<file path="src/rtl/comp_2bit.sv">
// Registered unsigned magnitude comparator.
// One-hot eq/gt/lt flags plus a single-cycle valid strobe.
module comp_2bit #(
    parameter int WIDTH = 2
) (
    input  logic             clk,
    input  logic             rst,
    input  logic [WIDTH-1:0] a,
    input  logic [WIDTH-1:0] b,
    input  logic             in_valid,
    output logic             a_eq_b,
    output logic             a_gt_b,
    output logic             a_lt_b,
    output logic             out_valid
);

    typedef struct packed {
        logic eq;
        logic gt;
        logic lt;
    } flags_t;

    flags_t cmp_d;
    flags_t cmp_q;
    logic   vld_q;

    always_comb begin
        cmp_d = '0;
        unique case (1'b1)
            (a == b): cmp_d.eq = 1'b1;
            (a > b):  cmp_d.gt = 1'b1;
            default:  cmp_d.lt = 1'b1;
        endcase
    end

    // Flags hold across idle cycles; only the strobe drops.
    always_ff @(posedge clk) begin
        if (rst) begin
            cmp_q <= '0;
            vld_q <= 1'b0;
        end else begin
            vld_q <= in_valid;
            if (in_valid) begin
                cmp_q <= cmp_d;
            end
        end
    end

    assign a_eq_b    = cmp_q.eq;
    assign a_gt_b    = cmp_q.gt;
    assign a_lt_b    = cmp_q.lt;
    assign out_valid = vld_q;

endmodule

</file>
<file path="config.mk">
export PLATFORM = asap7
export DESIGN_NAME = comp_2bit
export DESIGN_NICKNAME = d
export VERILOG_FILES = /design/src/rtl/comp_2bit.sv
export SDC_FILE = /design/constraint.sdc
export NUM_CORES = 1
export LEC_CHECK = 0
export CAP_MARGIN = 30
export CORE_AREA = 1 1 5.1 5.3
export CORNER = TC
export CTS_CLUSTER_SIZE = 12
export DETAILED_ROUTE_END_ITERATION = 10
export DIE_AREA = 0 0 6.1 6.3
export DONT_BUFFER_PORTS = 1
export PLACE_DENSITY_LB_ADDON = 0.12
export SLEW_MARGIN = 20
export SYNTH_ARGS = -nofsm -noshare
export SYNTH_HDL_FRONTEND = slang
export SYNTH_SLANG_ARGS = --single-unit
</file>
<file path="constraint.sdc">
# times in ps, capacitances in fF
create_clock -name clk -period 170 [get_ports clk]
set_clock_uncertainty 10 [all_clocks]
set_input_delay 8.5 -clock clk [delete_from_list [all_inputs] [get_ports clk]]
set_output_delay 8.5 -clock clk [all_outputs]
set_load 0.5 [all_outputs]
</file>
* Word level (Yosys, flattened, before mapping) *
Cells that the tools add are included.

word-level totals
  register bits after elaboration = 4
  output and inout port bits = 4
  bits of input ports = 7
  logic and storage cells = 10

cells by class
  order comparisons = 1
  multiplexer cells = 3
  reductions and logical operators = 1
  equal/unequal tests = 1

operators by type and width
  cell                           number
  1-bit 2-to-1 mux               3
  2-bit == test                  1
  2-bit greater-than comparator  1
  2-bit OR reduction             1

* Depth between registers and ports, before layout *
Gate-level depths: netlist of the first run.

  depth after elaboration = 3
  depth in mapped cells = 3
  gate-level depth less buffers = 3

* Worst setup path before layout of the first run *
OpenSTA, ideal clock, no wires.

  path type = reg-to-reg
  start point = register a_gt_b (netlist name)
  end point = register cmp_q, in the netlist a_gt_b
  clock period less this slack = 124.7 ps
  cell stages (with the launch flop) = 4
  slack = 45.3 ps
  setup time = 17.4 ps
  buffers on the path = 0
  data required time = 142.6 ps
  data arrival time = 97.3 ps
  cells stage by stage = DFFHQNx1 > INVx1 > OA21x2 > OA21x2

RTL lines
  what                  RTL line  text
  to (signal assigned)  44        cmp_q <= cmp_d;
  to (decl)             24        flags_t cmp_q;

==> flow_metrics.tcl, run 1 <==
set metrics [dict create \
    cp.required_ps 183 \
    path_buf_inv 1 \
    async_flop_share_pct 0 \
    hpwlAfterDp_um 49.1 \
    synth.cell_area_um2 3.06 \
    p_leak_uw 0.00317 \
    drive_gt1_share_pct 48.6 \
    worst-r2r-setup-slack_ps 45 \
    grt_setup_unrepaired "no" \
    path_depth 3 \
    final_nets 46 \
    clock-root-buffer "BUFx2" \
    crit_path_end_kind "flip-flop" \
    fmax_mhz 7980 \
    ant_nets 0 \
    cts.path.max_buffers 2 \
    endpoint "a_lt_b" \
    drc_errors 0 \
    clock_sinks 4 \
    critPathKind "flip-flop to flip-flop" \
    cts.clk_slew.worst_paths_ps 10 \
    synth_most_common_cell "INVx1" \
    crit_family "flip-flops" \
    cp-start-kind "flip-flop" \
    fin_setup_tns_ps 0 \
    synth.largest_area_cell "DFFHQNx1" \
    maxSlewHeadroom_pct 92.4 \
    setup_slack_ps 44.7 \
    fp.dieH_um 6.30 \
    r2r_cells 3 \
    rr_endpoint "a_lt_b" \
    grt_pass1_wl_um 100 \
    grt_max_degree 5 \
    yosys_warnings 1 \
    hp-class "primary input to flip-flop" \
    n_antenna_cell 0 \
    power.density_nw_per_um2 15600 \
    grt_pass1_vias 244 \
    critPathSlowestCell "DFFHQNx1" \
    globalplace.congestion 0.484 \
    synthTopCellsByArea "DFFHQNx1 (38%), INVx1 (14%), OA21x2 (13%)" \
    tightest_slew_ps 24.4 \
    firstDrtPassIters 1 \
    route.m4.wl_um 11 \
    post_drt_via_cell_ratio 3.63 \
    gr-usage-all-layers_pct 2.44 \
    crit_start "a_lt_b" \
    crit_path_frequent_cell "OA21x2" \
    area_growth_pct 52.4 \
    drtIter0Drc 0 \
    insertion_delay_ps 34 \
    max_cap_viol_count 0 \
    max_stage_delay_ps 46 \
    maxSlewViolCount 0 \
    layout_min_cycle_time_ps 125 \
    row_count 15 \
    m2Wirelength_um 21 \
    grt-ovfl-total 0 \
    cts_hold_buf 7 \
    cts_buffers 3 \
    cts-htree-levels 1 \
    post_cts.repair.setup_buffers 0 \
    synth_seq_cells 4 \
    dr_wl_m3_um 24 \
    finalSetupViolCount 0 \
    syn_inst 27 \
    syn_avg_cell_area_um2 0.113 \
    io_buffers 0 \
    synth_top_flop_cell "DFFHQNx1" \
    cts_tree "built" \
    initial_core_util_pct 18.7 \
    fp.dieArea_um2 38.4 \
    outcome "finished, final reports clean" \
    synth_top_cell_area_share_pct 38.1 \
    fp.dieW_um 6.10 \
    detailedPlace.worstSlack_ps 40.7 \
    timing.rr.start "a_lt_b" \
    pin_count 11 \
    ir_drop_mv 2.43 \
    vias 243 \
    avgRoutedWirePerCell_um 0.970 \
    crit_arrival_ps 139 \
    cp_cell_sequence "INVx1, OA21x2, OA21x2" \
    core-area_um2 16.4 \
    synth_seq_area_share_pct 38.1 \
    cts.repair.resized 0 \
    netlist_top_cells_count "INVx1 (10), DFFHQNx1 (4), OA21x2 (4)" \
    hold_violations 0 \
    yosysUniqueCellTypes 7 \
    syn_nets 34 \
    period_share_pct 73.7 \
    wirelength_um 65 \
    cp_max_fo 2 \
]
[how the worst min path moves through the flow]
stage / startpoint / endpoint / slack, ps / depth (start not counted)
final: in_valid / a_eq_b / 2 / 2
after global routing: a[1] / a_gt_b / 2 / 2
after CTS: in_valid / a_eq_b / 2 / 2
after detailed placement: in_valid / out_valid / 6 / 1
after global placement: in_valid / out_valid / 6 / 1
after floorplan: in_valid / out_valid / 6 / 1
[cell families (layout without fill, tap and decap cells)]
family	count (synthesis)	count (layout)	synth area share (%)
XOR/XNOR	2	2	11.4
AND/OR/NAND/NOR	1	1	2.86
buffers and inverters	10	20	14.3
flip-flops	4	4	38.1
AO/OA/AOI/OAI	10	10	33.3
[sequential cells by signal, indices dropped and copies added, names as in the netlist]
register,flops
out_valid,1
a_lt_b,1
a_eq_b,1
a_gt_b,1
[metrics by stage]
step | hold WS [ps] | util, % | power [µW] | instances | instance area (µm²)
6_report | 2.05 | 28.4 | 72.6 | 67 | 4.67
5_1_grt | 1.51 | 28.4 | 75.5 | 67 | 4.67
4_1_cts | 2.40 | 28.4 | 73.1 | 67 | 4.67
3_5_place_dp | 6.08 | 24.0 | 41.0 | 57 | 3.94
3_3_place_gp | 6.04 | 24.0 | 41.1 | 57 | 3.94
2_1_floorplan | 5.52 | - | 40.2 | 27 | 3.06
[power breakdown]
| part | total [µW] | switching [µW] | internal [µW] | leakage, µW |
|---|---|---|---|---|
| logic | 13.1 | 4.83 | 8.25 | 0.00206 |
| registers | 30.6 | 0.463 | 30.1 | 0.000908 |
| clock network | 28.9 | 11.2 | 17.7 | 0.000205 |
| total | 72.6 | 16.5 | 56.1 | 0.00317 |
[layout by cell type (no fill, tap or decap), drive strengths merged]
cell type   n
AO21        3
XNOR2       2
INV        10
BUF        10
DFFHQN      4
AND2        1
OA211       3
OA21        4
[worst register-to-register path, stage by stage, from the launching register on]
cell and delay, ps:
DFFHQNx1 46, INVx1 14, OA21x2 23, OA21x2 21
[layout make-up]
cell class,count,area (µm²)
clock buffers,3,0.219
fillers,86,11.7
inverters,10,0.437
multi-input cells,13,1.46
flip-flops and latches,4,1.17
well taps,30,0.875
repair buffers,7,0.510
[routing by layer]
| layer | GRT usage [%] | vias to the layer above | share of wire, % |
|---|---|---|---|
| M7 | 0 | - | 0 |
| M6 | 0 | 0 | 0 |
| M5 | 3.48 | 0 | 11 |
| M4 | 2.06 | 8 | 17 |
| M3 | 3.58 | 21 | 37 |
| M2 | 3.39 | 112 | 32 |
| M1 | - | 102 | - |
Power figures use the tool's default switching activity.
==> inputs of run 2 (changes only) <==
Settings changed: ABC_AREA set to 1.
Clock period 170 ps to 130 ps, I/O delays scaled along.
==> run 2 against run 1 <==
  * Synthesized cell count did not move
  * Critical path depth down 2
  * Worst hold slack got worse by 0.13 ps
  * Via count up 12%
  * Global-route usage fell by 0.080 points
  * Clock power is 31% higher
  * Largest cell class unchanged
  * First-iteration DRC count unchanged
  * Clock-buffer cell count unchanged
  * Routed wire length is 9.2% lower
  * Die area stayed put
  * Flip-flop and latch count stayed put
  * Sequential power increased by 32%
==> flow_metrics.tcl, run 2 <==
set metrics [dict create \
    outcome "finished, final reports clean" \
    detailedPlace.worstSlack_ps 11.6 \
    path_buf_inv 1 \
    grt_setup_unrepaired "no" \
    hold_violations 0 \
    netSwitchingFraction_pct 27.3 \
    period_share_pct 88.0 \
    async_flop_share_pct 0 \
    fin_util_pct 32.6 \
    cp_max_fo 2 \
    row_count 15 \
    finalSetupViolCount 0 \
    final_common_cell "BUFx2" \
    syn_nets 34 \
    drtIter0Drc 0 \
    p_leak_uw 0.00358 \
    synth_top_flop_cell "DFFHQNx1" \
    n_antenna_cell 0 \
    syn_avg_cell_area_um2 0.120 \
    tightest_slew_ps 24.0 \
    grt-ovfl-total 0 \
    yosys_warnings 1 \
    syn_inst 27 \
    post_drt_via_cell_ratio 3.66 \
    setup_slack_ps 15.6 \
    cp_cell_sequence "INVx1" \
    place_inst 57 \
    synth_comb_area_leader "compound AO/OA/AOI/OAI gates" \
    fill_cells 99 \
    synth_xor_area_share_pct 0 \
    grt_max_degree 5 \
    fp.dieW_um 6.10 \
    area_growth_pct 65.3 \
    io_buffers 0 \
    most-common-layout-cells "BUFx2 (17), INVx1 (4), AO21x1 (4), DFFHQNx1 (4)" \
    final_cells 74 \
    ant_nets 0 \
    cts_tree "built" \
    initial_core_util_pct 19.7 \
    clock_sinks 4 \
    hp-class "primary input to flip-flop" \
    ff_latch_area_um2 1.17 \
    core-area_um2 16.4 \
    multi_input_area_um2 1.69 \
    drive_gt1_share_pct 50.0 \
    power_uw 102 \
    fp.dieH_um 6.30 \
    layout_min_cycle_time_ps 114 \
    drc_errors 0 \
    wirelength_um 59 \
    maxSlewHeadroom_pct 92.5 \
    synth_seq_cells 4 \
    ir_drop_mv 3.98 \
    synthAdderAreaFrac_pct 0 \
    critPathKind "flip-flop to output port" \
    maxSlewViolCount 0 \
    fp.dieArea_um2 38.4 \
    netlist_top_cells_count "AO21x1 (4), DFFHQNx1 (4), INVx1 (4)" \
    cts.repair.resized 0 \
    cp-start-kind "flip-flop" \
    fmax_mhz 8740 \
    p_seq_share_pct 39.5 \
    post_cts.repair.setup_buffers 0 \
    grt_pass1_vias 314 \
    firstDrtPassIters 1 \
    globalplace.congestion 0.457 \
    max_stage_delay_ps 52 \
    critPathSlowestCell "DFFHQNx1" \
    synthTopCellsByArea "DFFHQNx1 (36%), AO21x1 (11%), AOI21x1 (11%)" \
    crit_path_end_kind "output port" \
    final_nets 53 \
    yosysUniqueCellTypes 11 \
    synth.cell_area_um2 3.24 \
    cts-htree-levels 1 \
    p_sw_uw 27.9 \
    hpwlAfterDp_um 49.3 \
    cts.path.max_buffers 2 \
    synth.largest_area_cell "DFFHQNx1" \
    power.density_nw_per_um2 19100 \
    grt_pass1_wl_um 107 \
    pin_count 11 \
    fin_setup_tns_ps 0 \
    synth_seq_area_share_pct 36.0 \
    cp.required_ps 114 \
    synth_top_cell_area_share_pct 36.0 \
    avgRoutedWirePerCell_um 0.797 \
    clock-root-buffer "BUFx2" \
    cts_buffers 3 \
    vias 271 \
    synth_compound_area_share_pct 29.7 \
    gr-usage-all-layers_pct 2.36 \
    crit_arrival_ps 98 \
    max_cap_viol_count 0 \
    insertion_delay_ps 34 \
    cts_hold_buf 14 \
    power_frac_clock_pct 37.1 \
    cts.clk_slew.worst_paths_ps 10 \
    intPower_uw 74.5 \
    power_frac_comb_pct 23.4 \
    crit_family "flip-flops" \
    synthSimpleGateAreaFrac_pct 22.5 \
]
## run 2: cell types whose count changed after synthesis, sizes merged
cell   previous run  this run
NOR2              0         4
OA21              4         0
AOI21             0         3
INV              10         7
NAND2             0         3
OA211             3         0
XNOR2             2         0
AND2              1         0
AO21              3         4
AOI22             0         1
OAI21             0         1
## run 2: path summary, 6_finish.rpt
path / from / to / slack (ps) / cells after the start
setup / recovery: a_lt_b / a_lt_b / 16 / 1
hold / removal: a[1] / a_gt_b / 2 / 5
hold reg to reg: a_eq_b / a_eq_b / 57 / 2
setup reg to reg: a_lt_b / a_lt_b / 16 / 2
## run 2: kinds of logic (layout without fill, tap and decap cells)
family / count (synthesis) / after routing
flip-flops: 4 / 4
AO/OA/AOI/OAI: 9 / 9
AND/OR/NAND/NOR: 7 / 7
buffers and inverters: 7 / 24
## run 2: through the flow
step,hold slack (ps),area [µm²]
5_1_grt,3.83,5.35
2_1_floorplan,-7.03,3.24
6_report,1.92,5.35
3_3_place_gp,-6.34,4.11
4_1_cts,2.32,5.35
3_5_place_dp,-6.28,4.11
## run 2: routing by layer
metal	wire, µm	share of wire (%)	global-route usage, %	vias to the layer above
M3	26	44	3.91	13
M5	6	10	2.50	0
M6	0	0	0	0
M7	0	0	0	-
M4	5	8.5	1.72	9
M1	-	-	-	118
M2	20	34	3.78	131
## run 2: power by group through the flow
stage,clock (µW),sequential [µW],combinational [µW]
after floorplan,0,41.1,12.5
after global placement,0,41.2,13.5
after detailed placement,0,41.3,13.6
after CTS,38.3,40.5,24.2
after global routing,40.1,40.6,25.3
final,38.0,40.5,24.0
## run 2: final cells by class
class                           instances  area share [%]
Sequential cell                         4            21.8
Inverter                                7            7.08
Timing Repair Buffer                   14            19.1
Clock buffer                            3            4.09
Tap cell                               30            16.3
Multi-Input combinational cell         16            31.6
